Note: the PDK is modified. The flow below ran on ASAP7 with modified .lib files, in which the cells' delays, pin capacitances and power were randomly rescaled. The results are therefore not those of the original ASAP7. The other PDK files (.lef, .gds, wire RC) are unchanged.

===== src/rtl/imem_loader_pkg.sv =====
// -----------------------------------------------------------------------------
// imem_loader_pkg
// Shared constants and types for the writable instruction memory loader:
//   IMEM_DEPTH       - number of program bytes (16)
//   ADDR_W / DATA_W  - fetch address and byte widths
//   LAST_ADDR        - address of the final program byte in a load
//   loader_state_t   - loader FSM states (CHECK/ERROR only reachable when
//                      IMEM_LOADER_CHECKSUM_EN is defined)
//   DEFAULT_PROGRAM  - image restored into memory by reset
//   csum_update()    - running XOR checksum step
// -----------------------------------------------------------------------------
package imem_loader_pkg;

    localparam int IMEM_DEPTH = 32'd16;
    localparam int ADDR_W     = 32'd4;
    localparam int DATA_W     = 32'd8;

    localparam logic [ADDR_W-1:0] LAST_ADDR = 4'd15;

    typedef enum logic [1:0] {
        ST_RUN   = 2'd0,
        ST_LOAD  = 2'd1,
        ST_CHECK = 2'd2,
        ST_ERROR = 2'd3
    } loader_state_t;

    // Boot image used until the first successful pin load.
    localparam logic [DATA_W-1:0] DEFAULT_PROGRAM [IMEM_DEPTH] = '{
        8'h01, 8'h12, 8'h23, 8'h34, 8'h45, 8'h56, 8'h67, 8'h78,
        8'h89, 8'h9A, 8'hAB, 8'hBC, 8'hCD, 8'hDE, 8'hEF, 8'h50
    };

    // One step of the program checksum: XOR of every byte written.
    function automatic logic [DATA_W-1:0] csum_update(
        input logic [DATA_W-1:0] sum,
        input logic [DATA_W-1:0] data
    );
        return sum ^ data;
    endfunction

endpackage


===== src/rtl/imem_loader_if.sv =====
// -----------------------------------------------------------------------------
// imem_loader_if
// Bundles the loader pins, the CPU fetch port and the status outputs.
//   load_en, data_strobe, data_in : asynchronous program-load pins
//   rd_addr / rd_data             : combinational CPU fetch port
//   cpu_hold                      : OR into the CPU reset while loading
//   load_count, load_done, chk_err: load status
// Modports: slave = the loader block, master = whoever drives pins/fetches.
// -----------------------------------------------------------------------------
interface imem_loader_if;
    import imem_loader_pkg::*;

    logic              load_en;
    logic              data_strobe;
    logic [DATA_W-1:0] data_in;
    logic [ADDR_W-1:0] rd_addr;
    logic [DATA_W-1:0] rd_data;
    logic              cpu_hold;
    logic [4:0]        load_count;
    logic              load_done;
    logic              chk_err;

    modport slave (
        input  load_en,
        input  data_strobe,
        input  data_in,
        input  rd_addr,
        output rd_data,
        output cpu_hold,
        output load_count,
        output load_done,
        output chk_err
    );

    modport master (
        output load_en,
        output data_strobe,
        output data_in,
        output rd_addr,
        input  rd_data,
        input  cpu_hold,
        input  load_count,
        input  load_done,
        input  chk_err
    );

endinterface


===== src/rtl/imem_loader_sync_rise_detect.sv =====
// -----------------------------------------------------------------------------
// sync_rise_detect
// Brings an asynchronous pin into the clk domain through SYNC_STAGES flops,
// then one extra delay flop to form a single-cycle rising-edge pulse.
//   clk, rst_n : clock, asynchronous active-low reset
//   d          : asynchronous input pin
//   level      : synchronized level
//   rise       : one-cycle pulse when level goes 0 -> 1
// SYNC_STAGES must be 2 or 3.
// -----------------------------------------------------------------------------
module sync_rise_detect #(
    parameter int SYNC_STAGES = 2
) (
    input  logic clk,
    input  logic rst_n,
    input  logic d,
    output logic level,
    output logic rise
);

    logic [SYNC_STAGES-1:0] sync_r;
    logic                   dly_r;

    // Synchronizer chain plus the delay flop used for edge detection.
    always_ff @(posedge clk or negedge rst_n) begin
        if (!rst_n) begin
            sync_r <= '0;
            dly_r  <= 1'b0;
        end else begin
            sync_r <= {sync_r[SYNC_STAGES-2:0], d};
            dly_r  <= sync_r[SYNC_STAGES-1];
        end
    end

    assign level = sync_r[SYNC_STAGES-1];
    assign rise  = level & ~dly_r;

endmodule


===== src/rtl/imem_loader.sv =====
// -----------------------------------------------------------------------------
// imem_loader
// 16x8 flop instruction memory with a byte-wide pin loader. A rising edge on
// load_en starts a load; each rising edge on data_strobe writes data_in to the
// next address. While loading, cpu_hold keeps the CPU in reset. Fetch reads
// (rd_addr -> rd_data) are combinational and return the old byte during the
// cycle a write to the same address is pending.
// Ports:
//   clk, rst_n : clock, asynchronous active-low reset (restores the default
//                program immediately)
//   bus        : imem_loader_if.slave (pins, fetch port, status)
// Parameter SYNC_STAGES (2 or 3): synchronizer depth on both async pins.
// Optional feature macro IMEM_LOADER_CHECKSUM_EN: a 17th strobed byte must
// equal the XOR of the 16 program bytes; a mismatch parks in ERROR with
// chk_err and cpu_hold high until a new load starts or reset.
// -----------------------------------------------------------------------------
module imem_loader
    import imem_loader_pkg::*;
#(
    parameter int SYNC_STAGES = 2
) (
    input  logic           clk,
    input  logic           rst_n,
    imem_loader_if.slave   bus
);

    logic              ld_level_s;
    logic              ld_rise_s;
    logic              stb_level_s;
    logic              stb_rise_s;
    logic              wr_en_s;

    loader_state_t     state_r;
    logic [ADDR_W-1:0] wr_addr_r;
    logic [4:0]        load_count_r;
    logic              load_done_r;
    logic              cpu_hold_r;
    logic [DATA_W-1:0] mem_r [IMEM_DEPTH];
`ifdef IMEM_LOADER_CHECKSUM_EN
    logic [DATA_W-1:0] csum_r;
    logic              chk_err_r;
`endif

    sync_rise_detect #(.SYNC_STAGES(SYNC_STAGES)) u_load_en_sync (
        .clk   (clk),
        .rst_n (rst_n),
        .d     (bus.load_en),
        .level (ld_level_s),
        .rise  (ld_rise_s)
    );

    sync_rise_detect #(.SYNC_STAGES(SYNC_STAGES)) u_strobe_sync (
        .clk   (clk),
        .rst_n (rst_n),
        .d     (bus.data_strobe),
        .level (stb_level_s),
        .rise  (stb_rise_s)
    );

    // A byte is written only in LOAD while load_en is still held; an abort
    // in the same cycle as a strobe wins and drops the byte.
    always_comb begin
        wr_en_s = 1'b0;
        if ((state_r == ST_LOAD) && ld_level_s && stb_rise_s && stb_level_s) begin
            wr_en_s = 1'b1;
        end else begin
            wr_en_s = 1'b0;
        end
    end

    // Program storage: default image on reset, one byte per accepted strobe.
    always_ff @(posedge clk or negedge rst_n) begin
        if (!rst_n) begin
            mem_r <= DEFAULT_PROGRAM;
        end else if (wr_en_s) begin
            mem_r[wr_addr_r] <= bus.data_in;
        end
    end

    // Loader FSM with registered status outputs.
    always_ff @(posedge clk or negedge rst_n) begin
        if (!rst_n) begin
            state_r      <= ST_RUN;
            wr_addr_r    <= 4'd0;
            load_count_r <= 5'd0;
            load_done_r  <= 1'b0;
            cpu_hold_r   <= 1'b0;
`ifdef IMEM_LOADER_CHECKSUM_EN
            csum_r       <= 8'h00;
            chk_err_r    <= 1'b0;
`endif
        end else begin
            case (state_r)
                ST_RUN: begin
                    // Strobes are ignored here; only a fresh load_en edge
                    // starts a load, so a level left high cannot re-trigger.
                    if (ld_rise_s) begin
                        state_r      <= ST_LOAD;
                        wr_addr_r    <= 4'd0;
                        load_count_r <= 5'd0;
                        load_done_r  <= 1'b0;
                        cpu_hold_r   <= 1'b1;
`ifdef IMEM_LOADER_CHECKSUM_EN
                        csum_r       <= 8'h00;
                        chk_err_r    <= 1'b0;
`endif
                    end
                end
                ST_LOAD: begin
                    if (!ld_level_s) begin
                        // Abort: keep the bytes written and the partial count.
                        state_r    <= ST_RUN;
                        cpu_hold_r <= 1'b0;
                    end else if (wr_en_s) begin
                        load_count_r <= load_count_r + 5'd1;
`ifdef IMEM_LOADER_CHECKSUM_EN
                        csum_r       <= csum_update(csum_r, bus.data_in);
`endif
                        if (wr_addr_r == LAST_ADDR) begin
                            // Address is left at the last entry instead of
                            // wrapping; the FSM leaves LOAD on this write.
`ifdef IMEM_LOADER_CHECKSUM_EN
                            state_r     <= ST_CHECK;
`else
                            state_r     <= ST_RUN;
                            cpu_hold_r  <= 1'b0;
                            load_done_r <= 1'b1;
`endif
                        end else begin
                            wr_addr_r <= wr_addr_r + 4'd1;
                        end
                    end
                end
`ifdef IMEM_LOADER_CHECKSUM_EN
                ST_CHECK: begin
                    if (!ld_level_s) begin
                        state_r    <= ST_RUN;
                        cpu_hold_r <= 1'b0;
                    end else if (stb_rise_s) begin
                        if (bus.data_in == csum_r) begin
                            state_r     <= ST_RUN;
                            cpu_hold_r  <= 1'b0;
                            load_done_r <= 1'b1;
                        end else begin
                            state_r   <= ST_ERROR;
                            chk_err_r <= 1'b1;
                        end
                    end
                end
                ST_ERROR: begin
                    // CPU stays held; only a new load (or reset) gets out.
                    if (ld_rise_s) begin
                        state_r      <= ST_LOAD;
                        wr_addr_r    <= 4'd0;
                        load_count_r <= 5'd0;
                        load_done_r  <= 1'b0;
                        cpu_hold_r   <= 1'b1;
                        csum_r       <= 8'h00;
                        chk_err_r    <= 1'b0;
                    end
                end
`endif
                default: begin
                    state_r    <= ST_RUN;
                    cpu_hold_r <= 1'b0;
                end
            endcase
        end
    end

    assign bus.rd_data    = mem_r[bus.rd_addr];
    assign bus.cpu_hold   = cpu_hold_r;
    assign bus.load_count = load_count_r;
    assign bus.load_done  = load_done_r;
`ifdef IMEM_LOADER_CHECKSUM_EN
    assign bus.chk_err    = chk_err_r;
`else
    assign bus.chk_err    = 1'b0;
`endif

endmodule


===== src/flat_wrapper.sv =====
// flat-port wrapper written by rule: the top's interface ports become plain ports
module imem_loader_flat import imem_loader_pkg::*;
#(
    parameter int SYNC_STAGES = 2
)
  (clk, rst_n, bus_load_en, bus_data_strobe, bus_data_in, bus_rd_addr, bus_rd_data, bus_cpu_hold, bus_load_count, bus_load_done, bus_chk_err);
  imem_loader_if bus_i ();
  input  logic clk;
  input  logic rst_n;
  input wire logic [$bits(bus_i.load_en)-1:0] bus_load_en;
  input wire logic [$bits(bus_i.data_strobe)-1:0] bus_data_strobe;
  input wire logic [$bits(bus_i.data_in)-1:0] bus_data_in;
  input wire logic [$bits(bus_i.rd_addr)-1:0] bus_rd_addr;
  output wire logic [$bits(bus_i.rd_data)-1:0] bus_rd_data;
  output wire logic [$bits(bus_i.cpu_hold)-1:0] bus_cpu_hold;
  output wire logic [$bits(bus_i.load_count)-1:0] bus_load_count;
  output wire logic [$bits(bus_i.load_done)-1:0] bus_load_done;
  output wire logic [$bits(bus_i.chk_err)-1:0] bus_chk_err;
  assign bus_i.load_en = bus_load_en;
  assign bus_i.data_strobe = bus_data_strobe;
  assign bus_i.data_in = bus_data_in;
  assign bus_i.rd_addr = bus_rd_addr;
  assign bus_rd_data = bus_i.rd_data;
  assign bus_cpu_hold = bus_i.cpu_hold;
  assign bus_load_count = bus_i.load_count;
  assign bus_load_done = bus_i.load_done;
  assign bus_chk_err = bus_i.chk_err;
  imem_loader #(.SYNC_STAGES(SYNC_STAGES)) u_core (.clk(clk), .rst_n(rst_n), .bus(bus_i));
endmodule

===== config.mk =====
export PLATFORM = asap7
export DESIGN_NAME = imem_loader_flat
export DESIGN_NICKNAME = d
export VERILOG_FILES = /design/src/rtl/imem_loader_pkg.sv /design/src/rtl/imem_loader_if.sv /design/src/rtl/imem_loader_sync_rise_detect.sv /design/src/rtl/imem_loader.sv /design/src/flat_wrapper.sv
export SDC_FILE = /design/constraint.sdc
export NUM_CORES = 1
export LEC_CHECK = 0
export ABC_CLOCK_PERIOD_IN_PS = 180
export BC_NLDM_LIB_FILES = /design/modified/asap7sc7p5t_AO_RVT_FF_nldm_211120.lib /design/modified/asap7sc7p5t_INVBUF_RVT_FF_nldm_220122.lib /design/modified/asap7sc7p5t_OA_RVT_FF_nldm_211120.lib /design/modified/asap7sc7p5t_SIMPLE_RVT_FF_nldm_211120.lib /design/modified/asap7sc7p5t_SEQ_RVT_FF_nldm_220123.lib
export CAP_MARGIN = 20
export CORE_UTILIZATION = 25
export CORNER = BC
export DETAILED_ROUTE_END_ITERATION = 10
export DONT_BUFFER_PORTS = 1
export PLACE_DENSITY = 0.48
export SYNTH_ARGS = -nofsm -noshare
export SYNTH_HDL_FRONTEND = slang
export SYNTH_SLANG_ARGS = --single-unit
export TNS_END_PERCENT = 100

===== constraint.sdc =====
# times in ps, capacitances in fF
create_clock -name clk -period 180 [get_ports clk]
set_input_delay 0 -clock clk [delete_from_list [all_inputs] [get_ports clk]]
set_output_delay 0 -clock clk [all_outputs]
set_load 2 [all_outputs]

===== asap7_excerpts/config.mk =====
# Some lines of asap7/config.mk
# The design's config.mk overrides what is set with ?=.
export DONT_USE_CELLS          = *x1p*_ASAP7* *xp*_ASAP7*
export DONT_USE_CELLS          += SDF* ICG*
export MIN_ROUTING_LAYER       ?= M2
export MIN_CLK_ROUTING_LAYER   ?= M4
export MAX_ROUTING_LAYER       ?= M7

===== asap7_excerpts/tech.lef =====
# Some lines of asap7/lef/asap7_tech_1x_201209.lef
LAYER M2
  TYPE ROUTING ;
  DIRECTION HORIZONTAL ;
  WIDTH 0.018 ;
  PITCH 0.045 0.036 ;
END M2
LAYER M3
  TYPE ROUTING ;
  DIRECTION VERTICAL ;
  PITCH 0.036 ;
  WIDTH 0.018 ;
END M3
LAYER M4
  TYPE ROUTING ;
  DIRECTION HORIZONTAL ;
  PITCH 0.048 ;
  WIDTH 0.024 ;
END M4
LAYER M5
  TYPE ROUTING ;
  DIRECTION VERTICAL ;
  PITCH 0.048 ;
  WIDTH 0.024 ;
END M5
LAYER M6
  TYPE ROUTING ;
  DIRECTION HORIZONTAL ;
  PITCH 0.064 ;
  WIDTH 0.032 ;
END M6
LAYER M7
  TYPE ROUTING ;
  DIRECTION VERTICAL ;
  PITCH 0.064 ;
  WIDTH 0.032 ;
  TYPE ROUTING ;
  DIRECTION VERTICAL ;
END M7
# Some lines of asap7/lef/asap7sc7p5t_28_R_1x_220121a.lef
SITE asap7sc7p5t
  CLASS CORE ;
  SIZE 0.054 BY 0.270 ;
END asap7sc7p5t

===== asap7_excerpts/setRC.tcl =====
# Some lines of asap7/setRC.tcl
# kohm/um and fF/um, for estimates until the routed wires are extracted.
set_layer_rc -layer M2 -resistance 4.62311E-02 -capacitance 1.84542E-01
set_layer_rc -layer M3 -resistance 3.63251E-02 -capacitance 1.53955E-01
set_layer_rc -layer M4 -resistance 2.03083E-02 -capacitance 1.89434E-01
set_layer_rc -layer M5 -resistance 1.93005E-02 -capacitance 1.71593E-01
set_layer_rc -layer M6 -resistance 1.18619E-02 -capacitance 1.76146E-01
set_layer_rc -layer M7 -resistance 1.25311E-02 -capacitance 1.47030E-01
set_wire_rc -signal -resistance 3.23151E-02 -capacitance 1.73323E-01
set_wire_rc -clock -resistance 5.13971E-02 -capacitance 1.44549E-01

===== asap7_excerpts/modified/cells.lib =====
/* modified .lib (not the original values) */
/* Excerpt of the modified library that the flow read. It holds, for a selection of cell families,
   the type with the most instances after synthesis (run 1). It also covers part of the worst setup
   path after layout (run 1). Some of that path's arcs have their delay table, with only the index
   points near the path's slews and loads. Further tables are examples, with their first few index
   points only. Units and nominal conditions, the same in each file, are given once. Other cells,
   attributes and tables are omitted. */
/* /design/modified/asap7sc7p5t_AO_RVT_FF_nldm_211120.lib (modified) */
library (asap7sc7p5t_AO_RVT_FF_nldm_211120) {
  delay_model : table_lookup;
  capacitive_load_unit (1,ff);
  leakage_power_unit : "1pW";
  time_unit : "1ps";
  voltage_unit : "1V";
  nom_voltage : 0.77;
  lu_table_template (delay_template_7x7_x1) {
    variable_1 : input_net_transition;
    variable_2 : total_output_net_capacitance;
  }
  power_lut_template (power_template_7x7_x1) {
    variable_1 : input_transition_time;
    variable_2 : total_output_net_capacitance;
  }
  cell (AO21x1_ASAP7_75t_R) {
    area : 0.08748;
    leakage_power () {
      value : 50.8494;
    }
    pin (Y) {
      direction : output;
      function : "(A1 * A2) + (B)";
      timing () {
        related_pin : "A2";
        timing_sense : positive_unate;
        timing_type : combinational;
        cell_rise (delay_template_7x7_x1) {
          index_1 ("10, 20, 40");
          index_2 ("0.72, 1.44, 2.88");
          values ( \
            "11.1561, 12.9926, 16.2902", \
            "12.9141, 14.7955, 18.1163", \
            "15.1006, 16.9713, 20.3415" \
          );
        }
      }
      internal_power () {
        related_pin : "B";
        when : "(!A1 * !A2)";
        rise_power (power_template_7x7_x1) {
          index_1 ("5, 10");
          index_2 ("0.72, 1.44");
          values ( \
            "0.0959135, 0.100426", \
            "0.0913081, 0.0950211" \
          );
        }
      }
    }
    pin (A1) {
      direction : input;
      capacitance : 0.508407;
    }
    pin (A2) {
      direction : input;
      capacitance : 0.520022;
    }
    pin (B) {
      direction : input;
      capacitance : 0.52026;
    }
  }
}
/* /design/modified/asap7sc7p5t_INVBUF_RVT_FF_nldm_220122.lib (modified) */
library (asap7sc7p5t_INVBUF_RVT_FF_nldm_211120) {
  lu_table_template (delay_template_7x7_x1) {
    variable_1 : input_net_transition;
    variable_2 : total_output_net_capacitance;
  }
  cell (BUFx2_ASAP7_75t_R) {
    area : 0.0729;
    leakage_power () {
      value : 40.0102;
    }
    pin (Y) {
      direction : output;
      function : "A";
      timing () {
        related_pin : "A";
        timing_sense : positive_unate;
        timing_type : combinational;
        cell_rise (delay_template_7x7_x1) {
          index_1 ("5, 10");
          index_2 ("1.44, 2.88, 5.76");
          values ( \
            "11.4214, 13.4798, 17.1297", \
            "12.7938, 14.8469, 18.4991" \
          );
        }
      }
    }
    pin (A) {
      direction : input;
      capacitance : 0.386618;
    }
  }
  cell (INVx1_ASAP7_75t_R) {
    area : 0.04374;
    leakage_power () {
      value : 17.9389;
    }
    pin (Y) {
      direction : output;
      function : "!A";
      timing () {
        related_pin : "A";
        timing_sense : negative_unate;
        timing_type : combinational;
        cell_rise (delay_template_7x7_x1) {
          index_1 ("5, 10, 20");
          index_2 ("0.72, 1.44");
          values ( \
            "4.16993, 5.75549", \
            "5.35659, 7.10565", \
            "7.03594, 9.35923" \
          );
        }
      }
    }
    pin (A) {
      direction : input;
      capacitance : 0.478601;
    }
  }
}
/* /design/modified/asap7sc7p5t_OA_RVT_FF_nldm_211120.lib (modified) */
library (asap7sc7p5t_OA_RVT_FF_nldm_211120) {
  lu_table_template (delay_template_7x7_x1) {
    variable_1 : input_net_transition;
    variable_2 : total_output_net_capacitance;
  }
  cell (OA211x2_ASAP7_75t_R) {
    area : 0.11664;
    leakage_power () {
      value : 42.8493;
    }
    pin (Y) {
      direction : output;
      function : "(A1 * B * C) + (A2 * B * C)";
      timing () {
        related_pin : "A1";
        timing_sense : positive_unate;
        timing_type : combinational;
        cell_rise (delay_template_7x7_x1) {
          index_1 ("5, 10");
          index_2 ("1.44, 2.88");
          values ( \
            "17.2295, 19.7967", \
            "18.493, 20.9751" \
          );
        }
      }
    }
    pin (A1) {
      direction : input;
      capacitance : 0.362581;
    }
    pin (A2) {
      direction : input;
      capacitance : 0.382181;
    }
    pin (B) {
      direction : input;
      capacitance : 0.292801;
    }
    pin (C) {
      direction : input;
      capacitance : 0.299665;
    }
  }
}
/* /design/modified/asap7sc7p5t_SIMPLE_RVT_FF_nldm_211120.lib (modified) */
library (asap7sc7p5t_SIMPLE_RVT_FF_nldm_250407) {
  lu_table_template (delay_template_7x7) {
    variable_1 : input_net_transition;
    variable_2 : total_output_net_capacitance;
  }
  power_lut_template (power_template_7x7) {
    variable_1 : input_transition_time;
    variable_2 : total_output_net_capacitance;
  }
  cell (AND2x2_ASAP7_75t_R) {
    area : 0.08748;
    pin (Y) {
      direction : output;
      function : "(A * B)";
      timing () {
        related_pin : "A";
        timing_sense : positive_unate;
        timing_type : combinational;
        cell_rise (delay_template_7x7) {
          index_1 ("20, 40");
          index_2 ("2.88, 5.76, 11.52");
          values ( \
            "20.901, 25.455, 33.7826", \
            "23.5905, 28.2254, 36.6494" \
          );
        }
      }
    }
    pin (A) {
      direction : input;
      capacitance : 0.429801;
    }
    pin (B) {
      direction : input;
      capacitance : 0.438528;
    }
  }
  cell (AND3x1_ASAP7_75t_R) {
    area : 0.08748;
    cell_leakage_power : 44.4928;
    leakage_power () {
      value : 44.4928;
    }
    pin (Y) {
      direction : output;
      function : "(A * B * C)";
    }
    pin (A) {
      direction : input;
      capacitance : 0.496525;
    }
    pin (B) {
      direction : input;
      capacitance : 0.46546;
    }
    pin (C) {
      direction : input;
      capacitance : 0.490517;
    }
  }
  cell (AND5x2_ASAP7_75t_R) {
    area : 0.2916;
    pin (Y) {
      direction : output;
      function : "(A * B * C * D * E)";
      timing () {
        related_pin : "E";
        timing_sense : positive_unate;
        timing_type : combinational;
        cell_rise (delay_template_7x7) {
          index_1 ("20, 40, 80");
          index_2 ("5.76, 11.52");
          values ( \
            "39.8476, 49.392", \
            "41.698, 51.2603", \
            "43.8891, 53.5769" \
          );
        }
      }
    }
    pin (A) {
      direction : input;
      capacitance : 0.825839;
    }
    pin (B) {
      direction : input;
      capacitance : 0.789336;
    }
    pin (C) {
      direction : input;
      capacitance : 0.813496;
    }
    pin (D) {
      direction : input;
      capacitance : 0.788188;
    }
    pin (E) {
      direction : input;
      capacitance : 0.779281;
    }
  }
  cell (NAND2x1_ASAP7_75t_R) {
    area : 0.08748;
    cell_leakage_power : 34.3207;
    leakage_power () {
      value : 34.3207;
    }
    pin (Y) {
      direction : output;
      function : "(!A) + (!B)";
      timing () {
        related_pin : "A";
        timing_sense : negative_unate;
        timing_type : combinational;
        cell_rise (delay_template_7x7) {
          index_1 ("5, 10, 20");
          index_2 ("0.72, 1.44");
          values ( \
            "5.35091, 6.73247", \
            "6.48185, 7.87166", \
            "8.48307, 10.1367" \
          );
        }
      }
      internal_power () {
        related_pin : "B";
        rise_power (power_template_7x7) {
          index_1 ("5, 10");
          index_2 ("0.72, 1.44");
          values ( \
            "0.266762, 0.291657", \
            "0.243302, 0.264902" \
          );
        }
      }
    }
    pin (A) {
      direction : input;
      capacitance : 1.08977;
    }
    pin (B) {
      direction : input;
      capacitance : 1.09136;
    }
  }
  cell (NOR2x1_ASAP7_75t_R) {
    area : 0.08748;
    cell_leakage_power : 33.4872;
    leakage_power () {
      value : 33.4872;
    }
    pin (Y) {
      direction : output;
      function : "(!A * !B)";
      timing () {
        related_pin : "A";
        timing_sense : negative_unate;
        timing_type : combinational;
        cell_rise (delay_template_7x7) {
          index_1 ("20, 40");
          index_2 ("2.88, 5.76");
          values ( \
            "13.2935, 19.4291", \
            "16.1606, 23.1461" \
          );
        }
      }
    }
    pin (A) {
      direction : input;
      capacitance : 0.871552;
    }
    pin (B) {
      direction : input;
      capacitance : 0.883352;
    }
  }
  cell (OR5x1_ASAP7_75t_R) {
    area : 0.11664;
    cell_leakage_power : 27.8308;
    leakage_power () {
      value : 27.8308;
    }
    pin (Y) {
      direction : output;
      function : "(A) + (B) + (C) + (D) + (E)";
      timing () {
        related_pin : "A";
        timing_sense : positive_unate;
        timing_type : combinational;
        cell_rise (delay_template_7x7) {
          index_1 ("5, 10, 20");
          index_2 ("0.72, 1.44");
          values ( \
            "12.4349, 14.6566", \
            "14.0106, 16.232", \
            "16.6171, 18.8624" \
          );
        }
      }
    }
    pin (A) {
      direction : input;
      capacitance : 0.516279;
    }
    pin (B) {
      direction : input;
      capacitance : 0.475455;
    }
    pin (C) {
      direction : input;
      capacitance : 0.473631;
    }
    pin (D) {
      direction : input;
      capacitance : 0.474001;
    }
    pin (E) {
      direction : input;
      capacitance : 0.511101;
    }
  }
  cell (TIEHIx1_ASAP7_75t_R) {
    area : 0.04374;
    cell_leakage_power : 0.492962;
    leakage_power () {
      value : 0.492962;
    }
    pin (H) {
      direction : output;
      function : "1";
    }
  }
}
/* /design/modified/asap7sc7p5t_SEQ_RVT_FF_nldm_220123.lib (modified) */
library (asap7sc7p5t_SEQ_RVT_FF_nldm_220123) {
  lu_table_template (delay_template_7x7) {
    variable_1 : input_net_transition;
    variable_2 : total_output_net_capacitance;
  }
  power_lut_template (passive_power_template_7x1) {
    variable_1 : input_transition_time;
  }
  cell (DFFASRHQNx1_ASAP7_75t_R) {
    area : 0.37908;
    leakage_power () {
      value : 127.75;
    }
    pin (QN) {
      direction : output;
      function : "IQN";
      timing () {
        related_pin : "CLK";
        timing_sense : non_unate;
        timing_type : rising_edge;
        cell_fall (delay_template_7x7) {
          index_1 ("5, 10");
          index_2 ("2.88, 5.76, 11.52");
          values ( \
            "33.6648, 40.6007, 51.7865", \
            "34.772, 41.7059, 52.8913" \
          );
        }
      }
    }
    pin (CLK) {
      direction : input;
      capacitance : 0.337112;
      internal_power () {
        when : "(!D * !RESETN * !SETN * !QN)";
        rise_power (passive_power_template_7x1) {
          index_1 ("5, 10");
          values ( \
            "0.20739, 0.204389" \
          );
        }
      }
    }
    pin (D) {
      direction : input;
      capacitance : 0.417697;
    }
    pin (RESETN) {
      direction : input;
      capacitance : 0.537949;
    }
    pin (SETN) {
      direction : input;
      capacitance : 0.780188;
    }
    ff (IQN,IQNN) {
      clear : "!SETN";
      clocked_on : "CLK";
      next_state : "!D";
      preset : "!RESETN";
    }
  }
}

Results with the modified .lib:
**After elaboration in Yosys (flattened, before gate mapping)**

Cells that the tools add are included.
W data, S select, Z words.

- Output and inout port bits: 16
- Word-level logic and storage cells: 86
- Input port bits: 16
- Flip-flop bits (word level): 147

- Order comparisons: 3
- Add/sub/neg operators: 2
- Mux-type cells: 31
- Eq/ne operators: 9
- Bitwise operators: 6
- Reduce and logical (&&, ||, !) cells: 10

Operators with widths:

| operator | number |
|---|---|
| $bwmux W128 | 1 |
| $bmux W8 S4 | 1 |
| $demux W8 S4 | 1 |
| $mux W8 | 3 |
| $mux W4 | 4 |
| $mux W5 | 3 |
| $ge A5 B5 Y1 const B | 2 |
| $not A4 Y5 | 2 |
| $pmux W5 S2 | 1 |
| $reduce_and A5 Y1 | 2 |
| $mux W1 | 9 |
| $mux W2 | 4 |
| $pmux W4 S2 | 1 |
| $ne A2 B2 Y1 const B | 3 |
| $add A5 B1 Y5 const B | 1 |
| $lt A5 B1 Y1 const B | 1 |
| $add A4 B1 Y4 const B | 1 |
| $eq A4 B4 Y1 const B | 1 |
| $logic_and A1 B1 Y1 | 4 |
| $ne A2 B1 Y1 const B | 2 |
| $pmux W1 S2 | 2 |
| $pmux W2 S2 | 1 |
| $reduce_and A4 Y1 | 1 |
| $ne A3 B2 Y1 const B | 1 |
| other kinds (7) | 9 |

**Logic depth before layout (Yosys ltp)**

Gate-level depths: netlist (run 1).

- Depth in word-level cells: 8
- Gate-level depth with buffers: 8
- Depth with buffers taken out: 4

**Cells and area by module**

A second synthesis (run 1) with hierarchy kept.

- Cell total of the unflattened synthesis: 858
- Area total of the unflattened synthesis: 120.664 µm²

Modules (own cells, without submodules):

| module | times used | cells each | area each (µm²) | seq. area each (µm²) |
|---|---|---|---|---|
| imem_loader | 1 | 844 | 117.748 | 52.692 |
| sync_rise_detect | 2 | 7 | 1.458 | 1.137 |

**Least setup slack after synthesis (run 1)**

Ideal clock, no wire load.

- Kind: register to register
- From: register u_core.wr_addr_r[3]
- To: register u_core.mem_r[37] (netlist bit)
- Setup slack: 24.1 ps
- Buffers on the path: 4
- Required time: 169.6 ps
- Clock period less this slack: 155.9 ps
- Cell stages (with the launch flop): 9
- Library setup time: 10.4 ps
- Arrival time: 145.5 ps
- Cells stage by stage: DFFASRHQNx1 -> BUFx6f -> OR2x6 -> OR5x1 -> BUFx6f -> BUFx12f -> NAND2x1 -> OA21x2 -> BUFx6f

- Word-level cells in the longest chain between the ends: 6
- Elaborated cells between the ends (all ways): 7
- Classes of those cells: 2 x order compare; 3 x mux; 1 x bitwise; 1 x reduce/logical

Ends and longest elaborated chain:

| item | line | text |
|---|---|---|
| from (decl) | imem_loader.sv:34 | `logic [ADDR_W-1:0] wr_addr_r;` |
| from (signal assigned) | imem_loader.sv:130 | `wr_addr_r <= wr_addr_r + 4'd1;` |
| $not A4 Y5 (implied by the code) (*) | imem_loader.sv:76 | `mem_r[wr_addr_r] <= bus.data_in;` |
| $ge A5 B5 Y1 (implied by the code) or $lt A5 B1 Y1 (tied branches) | imem_loader.sv:76 |  |
| $logic_and A1 B1 Y1 (implied by the code) | imem_loader.sv:76 |  |
| $mux W8 (implied by the code) | imem_loader.sv:76 |  |
| $demux W8 S4 (*) | imem_loader.sv:76 |  |
| $bwmux W128 (*) | imem_loader.sv:76 |  |
| to (signal, indexed assignment) | imem_loader.sv:76 |  |
| to (decl) | imem_loader.sv:38 | `logic [DATA_W-1:0] mem_r [IMEM_DEPTH];` |

Every way passes the cells marked *; elsewhere a longest branch is shown, timed or not.
A chain may end at the register's enable or synchronous reset.

**Final worst setup path (run 1)**

- From: register u_core.u_strobe_sync.sync_r[1]
- To: register u_core.mem_r[109] (netlist bit)

- Word-level cells in the longest chain between the ends: 4

Ends and longest elaborated chain:

| item | line | text |
|---|---|---|
| from (decl) | imem_loader_sync_rise_detect.sv:21 | `logic [SYNC_STAGES-1:0] sync_r;` |
| from (signal assigned) | imem_loader_sync_rise_detect.sv:30 | `sync_r <= {sync_r[SYNC_STAGES-2:0], d};` |
| $and A1 B1 Y1 | imem_loader_sync_rise_detect.sv:36 | `assign rise = level & ~dly_r;` |
| $logic_and A1 B1 Y1 | imem_loader.sv:64 | `if ((state_r == ST_LOAD) && ld_level_s && stb_rise_s && stb_level_s) begin` |
| $logic_and A1 B1 Y1 (*) | imem_loader.sv:64 |  |
| $mux W1 (*) | imem_loader.sv:64 |  |

Marks and branches as above.

**The excerpt's cells in the synthesized netlist (run 1)**

Cells by type:

| cell type | number | area (µm²) |
|---|---|---|
| DFFASRHQNx1 | 145 | 54.967 |
| AO21x1 | 111 | 9.710 |
| INVx1 | 111 | 4.855 |
| NAND2x1 | 93 | 8.136 |
| AND3x1 | 89 | 7.786 |
| OA211x2 | 65 | 7.582 |
| BUFx2 | 56 | 4.082 |
| NOR2x1 | 16 | 1.400 |
| AND2x2 | 13 | 1.137 |
| OR5x1 | 6 | 0.700 |
| AND5x2 | 2 | 0.583 |
| TIEHIx1 | 1 | 0.044 |
| types not in the excerpt (22) | 128 | 14.944 |
| total | 836 | 115.926 |

**Slew, load and delay along the final worst setup path (run 1)**

Loads are pin plus wire capacitance. Wire resistance can move a delay away from a plain table lookup.

- Kind: register to register
- Clock arrival at the launching flip-flop: 46.6 ps

Arcs:

| cell type | timing arc | transitions | wire delay to the input (ps) | input slew (ps) | fanout | load capacitance (fF) | arc delay (ps) | arrival at the output (ps) |
|---|---|---|---|---|---|---|---|---|
| DFFASRHQNx1 | CLK->QN | rise->fall | 0.0 | 8.5 | 4 | 3.29 | 35.3 | 81.9 |
| NOR2x1 | A->Y | fall->rise | 0.2 | 21.4 | 6 | 4.36 | 16.5 | 98.6 |
| AND5x2 | E->Y | rise->rise | 0.4 | 25.2 | 9 | 7.90 | 42.7 | 141.7 |
| AND2x2 | A->Y | rise->rise | 2.7 | 36.1 | 8 | 7.30 | 29.3 | 173.7 |
| AO21x1 | A2->Y | rise->rise | 1.8 | 29.2 | 1 | 0.45 | 13.2 | 188.7 |
| BUFx2 | A->Y | rise->rise | 0.0 | 5.5 | 1 | 0.57 | 10.3 | 199.0 |

- Arrival time: 199.0 ps
- Required time: 213.1 ps
- Setup slack: 14.1 ps

Results with the modified .lib:
==> results.md, run 1 <==
* Post-route insts no fill at 1162
* Fraction of layout cells with a size suffix above 1 at 0.248
* First-pass GRT wire length at 4420 µm
* Final worst-path cycle share at 0.922
* Clk network pwr share at 0.460
* Post-synth top area share at 0.474
* Flops & latches, synth at around 150
* Clock Latency Late Sink at 47 ps
* Worst EP arrival at ~200 ps
* Req. time, crit path at approximately 210 ps
* Clock buffer depth at 2
* Seq/Total Area, Yosys at 0.474
* IO Port Bufs at 0
* Min-delay src: bus_data_in[4]
* Slew margin rel. at 0.286
* Critical path launch point type: flip-flop
* Chip height at between 20 and 25 µm
* Setup TNS at 0 ps
* Hold Crit Class: primary input to flip-flop
* Maximum VDD drop at between 6000 and 7000 µV
* Synth Instances at 836
* Crit path max fanout at 9
* Final HPWL DP at between 1500 and 2000 µm
* Largest net degree at the start of global routing at 129
* Clk root buf: BUFx8
* Initial DRC count at 296
* 1st-pass router iterations at 4
* DR DRC count at 0
* Initial Util at 0.253
* Clock-pin slew on the worst setup and hold paths at around 8.5 ps
* Final Wtd Congestion at 0.535
* Critical path cell sequence: NOR2x1 -> AND5x2 -> AND2x2 -> AO21x1 -> BUFx2
* Vias in the first global route at about 7100
* Max_cap viols at 0
* Clock sink count at roughly 150
* Layout Utilization at 0.290
* Vias at ~8300
* Mean Syn Cell Area at 0.139 µm²
* WL/cell at 2.58 µm
* Endpoints failing setup at 0
* Unique masters post-synth at 34
* Gr usage total at 0.0652
* Htree depth at 4
* NetSw at about 0.00093 W
* Mapped Area at between 100 and 150 µm²
* Biggest area consumer among synthesized cells: DFFASRHQNx1
* Worst R2R Start: u_core.u_strobe_sync.sync_r[1]
* DR vias/cell at 7.17
* Final Power at 0.00265 W
* CTS tree: done
* PwrDens at 20000 nW/µm²
* Status: completed
* Leak at roughly 38 nW
* Placed instance count at approximately 1100
* Slowest CP cell: AND5x2
* Number of I/O pins at 32
* Die ar. at ~550 µm²
* Synth warnings at 1
* Final Max Slew Viols at 0
* Most frequent cells in the layout: DFFASRHQNx1, TIEHIx1, INVx1, AO21x1, NAND2x1
* Final hold violation count at 0
* Max frequency at between 6000 and 7000 MHz
* Gate power share at 0.274
* Area contributors post-synth: DFFASRHQNx1, AO21x1, NAND2x1
* CP startpoint: u_core.u_strobe_sync.sync_r[1]
* Clk_skew at 4.28 ps
* N_diodes at 0
* Internal power at about 0.0017 W
* Placement Rows at around 80
* Gr ovfl total at 0
* Min Clock Period, post-route at ~170 ps
* Area Overhead vs Synth at 14.7%
* Critical path type: flip-flop to flip-flop
* WL final at 3000 µm
* Delay of the slowest cell on the worst path at 43 ps
* # fillers at between 2000 and 2500
* Layout Nets at approximately 1000
* Total core area at around 460 µm²
* RSZ-0062 raised after global routing: false
* CTS Buf Count at 17
* Measured slew at the worst slew-check pin at 229 ps
* Sequential group share of total power at 0.267
* Die X at around 24 µm
* Sw Share at 0.350
* Antenna viol nets, final at 0
* Critical Path End Type: flip-flop
-- kinds of logic after synthesis --
group	share of synthesized area
AOI/OAI and AO/OA	0.221
and+or+nand+nor	0.187
buffers and inverters	0.117
DFF	0.474
other	0.000755
-- path summary, 6_finish.rpt --
path / to / slack [ps] / depth (start not counted)
setup / recovery: u_core.mem_r[109] / 14 / 5
hold / removal: u_core.mem_r[68] / 2 / 4
setup reg to reg: u_core.mem_r[109] / 14 / 5
hold reg to reg: u_core.u_strobe_sync.sync_r[1] / 19 / 1
max in group asynchronous: u_core.mem_r[88] / 78 / 4
min in group asynchronous: u_core.mem_r[72] / 6 / 3
-- synth_stat cells --
cell type,instances
DFFASRHQNx1,145
OR4x1,3
TIELOx1,1
BUFx5,2
AOI21x1,22
NOR2x1,16
AND5x2,2
AND3x1,89
OR2x6,1
AO21x1,111
OA21x2,24
OA211x2,65
AND2x2,13
BUFx2,56
BUFx6f,16
OR5x1,6
TIEHIx1,1
AO221x1,1
AND4x1,4
INVx3,1
AND4x2,1
NAND2x1,93
BUFx3,19
BUFx12f,1
BUFx4f,1
OR3x1,4
OR2x2,5
OA31x2,1
OA33x2,16
AO22x1,1
INVx1,111
AOI211x1,1
OR2x4,1
AOI22x1,2
-- state kept, by name, summed over array words and instances, names as in the netlist --
register                      count
u_core.u_load_en_sync.sync_r      2
u_core.state_r                    1
u_core.bus.load_done              1
u_core.wr_addr_r                  4
u_core.u_strobe_sync.dly_r        1
u_core.mem_r                    128
u_core.u_load_en_sync.dly_r       1
u_core.bus.load_count             5
u_core.u_strobe_sync.sync_r       2
-- stage by stage --
| stage | worst slack, ps | hold WS, ps | cell area [µm²] |
|---|---|---|---|
| after global routing | 9.12 | 2.36 | 133 |
| after global placement | 26.0 | -7.15 | 122 |
| final | 14.1 | 2.14 | 133 |
| after floorplan | 24.1 | -18.6 | 122 |
| after detailed placement | 25.3 | -7.14 | 122 |
| after CTS | 14.5 | 0.250 | 133 |
-- worst max-delay path: cells and delay by family, from the launching register on --
family	cells	cell delay (ps)
compound gates	1	13
simple gates	3	88
flops	1	35
buf+inv	1	10
-- metal layers --
layer	track usage	vias up	routed length, µm
M3	0.122	464	1410
M5	0.0110	0	35
M1	-	2971	-
M6	0	0	0
M4	0.0172	23	241
M2	0.169	4879	1320
M7	0	-	0
-- power by group through the flow --
| stage | sequential, W | combinational [W] | clock, W |
|---|---|---|---|
| 6_report | 0.000708 | 0.000727 | 0.00122 |
| 5_1_grt | 0.000717 | 0.000772 | 0.00127 |
| 4_1_cts | 0.000709 | 0.000725 | 0.00124 |
| 3_5_place_dp | 0.000715 | 0.000640 | 0 |
| 3_3_place_gp | 0.000714 | 0.000640 | 0 |
| 2_1_floorplan | 0.000698 | 0.000580 | 0 |
-- timing repair --
item                      4_1_cts  5_1_grt
setup buffers                   0        0
hold buffers                   55        0
hold endpoints to repair      275        0
-- final cells by class --
cell class,count,area [µm²],area share
clock buffers,24,6.72,0.0506
inverters,112,4.93,0.0371
repair buffers,87,7.55,0.0568
tie cells,146,6.39,0.0480
well taps,158,4.61,0.0347
flip-flops and latches,145,55.0,0.413
clock inverters,8,0.525,0.00395
multi-input cells,482,47.3,0.355
Note: power is estimated with default switching activity, not from simulation.
==> run 2, diff against run 1 <==
ABC_AREA = 1   (was default)
Results with the modified .lib:
==> run 2 against run 1 <==
Net effect:
- wire length fell by 9.3%
- core utilization barely moved
- sequential share of layout area fell by 3.1 points
- combinational power fell by 44%
- critical endpoint is now u_core.mem_r[16]
- largest cell class is now multi-input gates
- largest power group unchanged
- highest routed layer unchanged
==> results.md, run 2 <==
* Most frequent cells in the layout: NAND2x1, OAI21x1, DFFASRHQNx1, TIEHIx1, INVx1 (was DFFASRHQNx1, TIEHIx1, INVx1, AO21x1, NAND2x1)
* Slew margin rel. at 0.448 (was 0.286)
* Post-synth top area share at 0.438 (was 0.474)
* Final HPWL DP at 1660 µm (was 1820 µm)
* Clk root buf: BUFx8 (unchanged)
* Synth Instances at 900 (was 836)
* DR vias/cell at 6.33 (was 7.17)
* Fraction of layout cells with a size suffix above 1 at 0.141 (was 0.248)
* First-pass GRT wire length at 4200 µm (was 4420 µm)
* Storage element area at 55.0 µm² (unchanged)
* IO Port Bufs at 0 (unchanged)
* Most instantiated library cell after synthesis: NAND2x1 (was DFFASRHQNx1)
* Hold Crit Class: primary input to flip-flop (unchanged)
* NetSw at 0.000747 W (was 0.000930 W)
* Worst R2R Start: u_core.state_r[0] (was u_core.u_strobe_sync.sync_r[1])
* Async SR Flop Fraction at 1.00 (unchanged)
* Final hold violation count at 0 (unchanged)
* Sequential group share of total power at 0.324 (was 0.267)
* Mean Syn Cell Area at 0.139 µm² (about the same)
* N_diodes at 0 (unchanged)
* Endpoints failing setup at 0 (unchanged)
* WL final at 2720 µm (was 3000 µm)
* Req. time, crit path at 214 ps (was 213 ps)
* Die ar. at 596 µm² (was 554 µm²)
* Final Power at 0.00237 W (was 0.00265 W)
* CTS tree: done (unchanged)
* Clock buffer depth at 2 (unchanged)
* Post-CTS Setup Bufs at 0 (unchanged)
* Clock-pin slew on the worst setup and hold paths at 8 ps (about the same)
* Critical path launch point type: flip-flop (unchanged)
* Number of I/O pins at 32 (unchanged)
* CTS Buf Count at 17 (unchanged)
* Clock Latency Late Sink at 48 ps (was 47 ps)
* R2r setup slk at 11 ps (was 14 ps)
* PwrDens at 16500 nW/µm² (was 20000 nW/µm²)
* Flops & latches, synth at 145 (unchanged)
* Vias at 8002 (was 8337)
* Synth cell count leaders: NAND2x1, OAI21x1, DFFASRHQNx1 (was DFFASRHQNx1, AO21x1, INVx1)
* Clk network pwr share at 0.503 (was 0.460)
* Final worst-path cycle share at 0.939 (was 0.922)
* Status: completed (unchanged)
* Commonest non-fill, non-tap cell in the layout: NAND2x1
* Total core area at 495 µm² (was 458 µm²)
* Chip height at 24.4 µm (was 23.5 µm)
* Setup TNS at 0 ps (unchanged)
* Reg-to-Reg End: u_core.mem_r[16] (was u_core.mem_r[109])
* Clk_skew at 7.06 ps (was 4.28 ps)
* Internal power at 0.00162 W (was 0.00172 W)
* Placed instance count at 1148 (was 1075)
* Die X at 24.4 µm (was 23.5 µm)
* Min Clock Period, post-route at 169 ps (was 166 ps)
* Post-route insts no fill at 1264 (was 1162)
* Biggest area consumer among synthesized cells: DFFASRHQNx1 (unchanged)
* Mapped Area at 126 µm² (was 116 µm²)
* Min-delay src: bus_data_in[4] (unchanged)
* Max frequency at 5920 MHz (was 6030 MHz)
* Hold endpoint: u_core.mem_r[28] (was u_core.mem_r[68])
* Placement Rows at 82 (was 79)
* Area contributors post-synth: DFFASRHQNx1, NAND2x1, OAI21x1 (was DFFASRHQNx1, AO21x1, NAND2x1)
* Hold path cells at 7 (was 4)
* RSZ-0062 raised after global routing: false (unchanged)
* Gr usage total at 0.0583 (was 0.0652)
* Initial DRC count at 133 (was 296)
* Unique masters post-synth at 24 (was 34)
* Synth warnings at 1 (unchanged)
* Maximum VDD drop at 6300 µV (was 6900 µV)
* Top reg by flops: u_core.mem_r (unchanged)
* Sw Share at 0.316 (was 0.350)
* # fillers at 2276 (was 2084)
* Leak at 38.6 nW (was 37.6 nW)
* Gr ovfl total at 0 (unchanged)
* Gate power share at 0.173 (was 0.274)
* DR DRC count at 0 (unchanged)
* Area Overhead vs Synth at 14.4% (was 14.7%)
* Measured slew at the worst slew-check pin at 177 ps (was 229 ps)
* Area of the multi-input gates at 57.7 µm² (was 47.3 µm²)
* Clock sink count at 145 (unchanged)
* Vias in the first global route at 7388 (was 7050)
* Initial Util at 0.254 (was 0.253)
* Critical path type: flip-flop to flip-flop (unchanged)
* Max_cap viols at 0 (unchanged)
* Largest net degree at the start of global routing at 81 (was 129)
* Final Wtd Congestion at 0.530 (was 0.535)
* Final Max Slew Viols at 0 (unchanged)
* Htree depth at 4 (unchanged)
* Largest register FFs at 128 (unchanged)
* Seq/Total Area, Yosys at 0.438 (was 0.474)
* 1st-pass router iterations at 4 (unchanged)
* Most frequently used flop master after synthesis: DFFASRHQNx1 (unchanged)
* Crit path max fanout at 16 (was 9)
* Antenna viol nets, final at 0 (unchanged)
* Layout Nets at 1103 (was 1007)
* Critical Path End Type: flip-flop (unchanged)
* Post-CTS Hold Buffers at 84 (was 55)
* Reg2reg path depth at 9 (was 5)
* WL/cell at 2.16 µm (was 2.58 µm)
* Worst EP arrival at 203 ps (was 199 ps)
## run 2: cell count changes after synthesis, moves of 18 or more
cell | previous run | this run
OAI21x1 | 0 | 148
NAND2x1 | 93 | 217
AND3x1 | 89 | 0
AO21x1 | 111 | 24
AOI21x1 | 22 | 102
OA211x2 | 65 | 0
BUFx2 | 56 | 33
OA21x2 | 24 | 2
NOR2x1 | 16 | 34
## run 2: cells by family (layout without fill, tap and decap cells)
group / count (synthesis) / in the layout / synth area share
buffers and inverters: 196 / 252 / 0.102
flip-flops: 145 / 145 / 0.438
other: 2 / 146 / 0.000697
AO/OA/AOI/OAI: 278 / 278 / 0.253
AND/OR/NAND/NOR: 279 / 279 / 0.207
## run 2: metrics by stage
stage / cell area, µm² / hold slack, ps / setup WS, ps / util
final: 144 / 11.4 / 11.0 / 0.290
after global placement: 130 / -7.13 / 36.0 / 0.263
after CTS: 144 / 6.48 / 9.97 / 0.290
after floorplan: 132 / -18.6 / 52.0 / -
after global routing: 144 / 10.2 / 3.55 / 0.290
after detailed placement: 130 / -7.13 / 34.2 / 0.263
## run 2: worst max-delay path by stage
stage                       end         startpoint  cells after the start  slack [ps]
5_1_grt        u_core.mem_r[21]  u_core.state_r[0]                      9           4
3_5_place_dp   u_core.mem_r[88]  u_core.state_r[0]                      6          34
3_3_place_gp   u_core.mem_r[93]  u_core.state_r[0]                      6          36
4_1_cts        u_core.mem_r[16]  u_core.state_r[0]                      9          10
2_1_floorplan  u_core.mem_r[80]  u_core.state_r[0]                      8          52
6_report       u_core.mem_r[16]  u_core.state_r[0]                      9          11
## run 2: layout make-up
type,instances,area share
repair buffers,89,0.0472
flip-flops and latches,145,0.383
inverters,131,0.0409
clock inverters,8,0.00376
tie cells,146,0.0445
clock buffers,24,0.0454
multi-input cells,557,0.402
well taps,164,0.0333
## run 2: critical path, cell delays in order (launching register included)
cell,delay (ps)
DFFASRHQNx1,49
INVx8,11
NAND2x2,6
NOR2x2,12
NAND2x2,10
NOR2x2,21
NAND2x1,6
BUFx2,12
OAI21x1,4
BUFx2,12
## run 2: routing by layer
metal	wire length, µm	vias up	GRT usage
M7	0	-	0
M6	0	0	0
M5	29	0	0.00957
M4	162	29	0.0190
M3	1300	248	0.112
M2	1230	4704	0.145
M1	-	3021	-
## run 2: power groups by stage
stage	registers [W]	logic [W]	clock network [W]
final	0.000767	0.000409	0.00119
after global routing	0.000773	0.000443	0.00125
after CTS	0.000769	0.000416	0.00122
after detailed placement	0.000778	0.000362	0
after global placement	0.000777	0.000361	0
after floorplan	0.000765	0.000376	0
==> run 3, diff against run 2 <==
REMOVE_ABC_BUFFERS = 1   (was default)
Results with the modified .lib:
==> run 3 against run 2 <==
Net effect:
- setup slack gained 0.73 ps
- final cell count grew 0.16%
- first-iteration DRC count shrank 35%
- sequential share of layout area is essentially flat
- wire length shrank 2.7%
- critical path depth is the same
- register-to-register slack is essentially flat
- count of clock-buffer cells in the layout shrank 1
- global-route usage shrank 0.17 points
- critical endpoint is now u_core.mem_r[28]
- largest cell class unchanged
- highest routed layer unchanged
==> results.md, run 3 (synthesis results as in run 2) <==
* Number of I/O pins at 32 (unchanged)
* IO Port Bufs at 0 (unchanged)
* WL/cell at 2.09 µm (was 2.16 µm)
* Vias at 7914 (was 8002)
* Top reg by flops: u_core.mem_r (unchanged)
* Dpl ws at 35.3 ps (was 34.2 ps)
* Most frequent cells in the layout: NAND2x1, OAI21x1, DFFASRHQNx1, TIEHIx1, INVx1 (unchanged)
* DR DRC count at 0 (unchanged)
* Largest net degree at the start of global routing at 81 (unchanged)
* Routed M2 length at 1120 µm (was 1230 µm)
* Placement Rows at 82 (unchanged)
* Routed wl M3 at 1350 µm (was 1300 µm)
* Leak at 38.8 nW (was 38.6 nW)
* Setup TNS at 0 ps (unchanged)
* Critical Path End Type: flip-flop (unchanged)
* Largest register FFs at 128 (unchanged)
* Worst EP arrival at 203 ps (about the same)
* RSZ-0062 raised after global routing: false (unchanged)
* Maximum VDD drop at 7160 µV (was 6300 µV)
* Gate power share at 0.170 (was 0.173)
* Min Clock Period, post-route at 168 ps (was 169 ps)
* Initial Util at 0.254 (unchanged)
* Sequential group share of total power at 0.326 (was 0.324)
* Req. time, crit path at 215 ps (was 214 ps)
* Measured slew at the worst slew-check pin at 168 ps (was 177 ps)
* Commonest non-fill, non-tap cell in the layout: NAND2x1 (unchanged)
* Max frequency at 5940 MHz (was 5920 MHz)
* Initial DRC count at 87 (was 133)
* Antenna viol nets, final at 0 (unchanged)
* Gr usage total at 0.0566 (was 0.0583)
* WL M4 at 132 µm (was 162 µm)
* Setup ws final at 11.7 ps (was 11.0 ps)
* N_diodes at 0 (unchanged)
* 1st-pass router iterations at 4 (unchanged)
* DR vias/cell at 6.25 (was 6.33)
* CTS Buf Count at 17 (unchanged)
* Clock buffer depth at 2 (unchanged)
* Critical path launch point type: flip-flop (unchanged)
* Area Overhead vs Synth at 14.4% (about the same)
* Slew margin rel. at 0.475 (was 0.448)
* Clk_skew at 4.76 ps (was 7.06 ps)
* Total core area at 495 µm² (unchanged)
* First-pass GRT wire length at 4120 µm (was 4200 µm)
* Layout Nets at 1106 (was 1103)
* WL final at 2650 µm (was 2720 µm)
* Final hold violation count at 0 (unchanged)
* Final Wtd Congestion at 0.516 (was 0.530)
* Clk network pwr share at 0.504 (was 0.503)
* Internal power at 0.00161 W (was 0.00162 W)
* Gr ovfl total at 0 (unchanged)
* Max_cap viols at 0 (unchanged)
* Vias in the first global route at 7451 (was 7388)
* NetSw at 0.000751 W (was 0.000747 W)
* Htree depth at 4 (unchanged)
* Final Max Slew Viols at 0 (unchanged)
* Final worst-path cycle share at 0.935 (was 0.939)
* Die X at 24.4 µm (unchanged)
* Clock sink count at 145 (unchanged)
* Crit path max fanout at 16 (unchanged)
* Fraction of layout cells with a size suffix above 1 at 0.142 (was 0.141)
* Status: completed (unchanged)
* Clk root buf: BUFx8 (unchanged)
* Final HPWL DP at 1600 µm (was 1660 µm)
* Clock Latency Late Sink at 47 ps (was 48 ps)
* Hold Crit Class: primary input to flip-flop (unchanged)
* Clock-pin slew on the worst setup and hold paths at 8 ps (about the same)
* Chip height at 24.4 µm (unchanged)
* Sw Share at 0.318 (was 0.316)
* Die ar. at 596 µm² (unchanged)
* Final Power at 0.00236 W (was 0.00237 W)
* Critical path type: flip-flop to flip-flop (unchanged)
* Endpoints failing setup at 0 (unchanged)
* PwrDens at 16400 nW/µm² (was 16500 nW/µm²)
* CTS tree: done (unchanged)
## run 3: cell types whose count changed in the layout (fill, tap and decap cells not counted), sizes merged
cell / previous run / this run
BUF: 113 / 115
## run 3: per-layer routing
metal,vias up,GRT usage,part of all wire
M7,-,0,0
M6,0,0,0
M5,0,0.0122,0.017
M4,35,0.0145,0.050
M3,236,0.116,0.51
M2,4617,0.132,0.42
M1,3026,-,-
## run 3: cell type report
| class | count | area, µm² |
|---|---|---|
| fill | 2291 | 351 |
| sequential | 145 | 55.0 |
| clock inverter | 8 | 0.583 |
| inverter | 131 | 5.88 |
| tie | 146 | 6.39 |
| tap | 164 | 4.78 |
| timing repair buffer | 92 | 6.94 |
| multi-input combinational | 557 | 57.7 |
| clock buffer | 23 | 6.40 |
## run 3: power groups by stage
stage | Sequential (W) | Clock [W] | Combinational [W]
floorplan | 0.000772 | 0 | 0.000317
global placement | 0.000778 | 0 | 0.000355
detailed placement | 0.000778 | 0 | 0.000356
CTS | 0.000769 | 0.00121 | 0.000408
global route | 0.000773 | 0.00125 | 0.000433
finish | 0.000768 | 0.00119 | 0.000401
## run 3: worst paths after layout
| kind | startpoint | to | slack [ps] | depth (start not counted) |
|---|---|---|---|---|
| max | u_core.state_r[0] | u_core.mem_r[28] | 12 | 9 |
| max reg2reg | u_core.state_r[0] | u_core.mem_r[28] | 12 | 9 |
| min reg2reg | u_core.u_strobe_sync.sync_r[0] | u_core.u_strobe_sync.sync_r[1] | 21 | 1 |
| max in group asynchronous | rst_n | u_core.mem_r[94] | 56 | 6 |
| min in group asynchronous | rst_n | u_core.mem_r[18] | 12 | 5 |
| min | bus_data_in[5] | u_core.mem_r[13] | 4 | 6 |
## run 3: worst max-delay path: stages, from the launching register on
cell and delay (ps):
DFFASRHQNx1 49, INVx8 11, NAND2x2 6, NOR2x2 12, NAND2x2 10, NOR2x2 19, NAND2x1 6, BUFx2 13
OAI21x1 4, BUFx2 13
## run 3: stage by stage
step,utilization,area [µm²],hold WS (ps),instances
after global placement,0.263,130,-7.12,1148
after CTS,0.290,144,0.269,1266
after global routing,0.290,144,1.94,1266
after floorplan,-,125,-18.6,979
final,0.290,144,4.18,1266
after detailed placement,0.263,130,-7.13,1148
## run 3: timing repair
item	CTS	global route
setup buffers	0	0
endpoints found under the hold margin	275	0
hold buffers	87	0
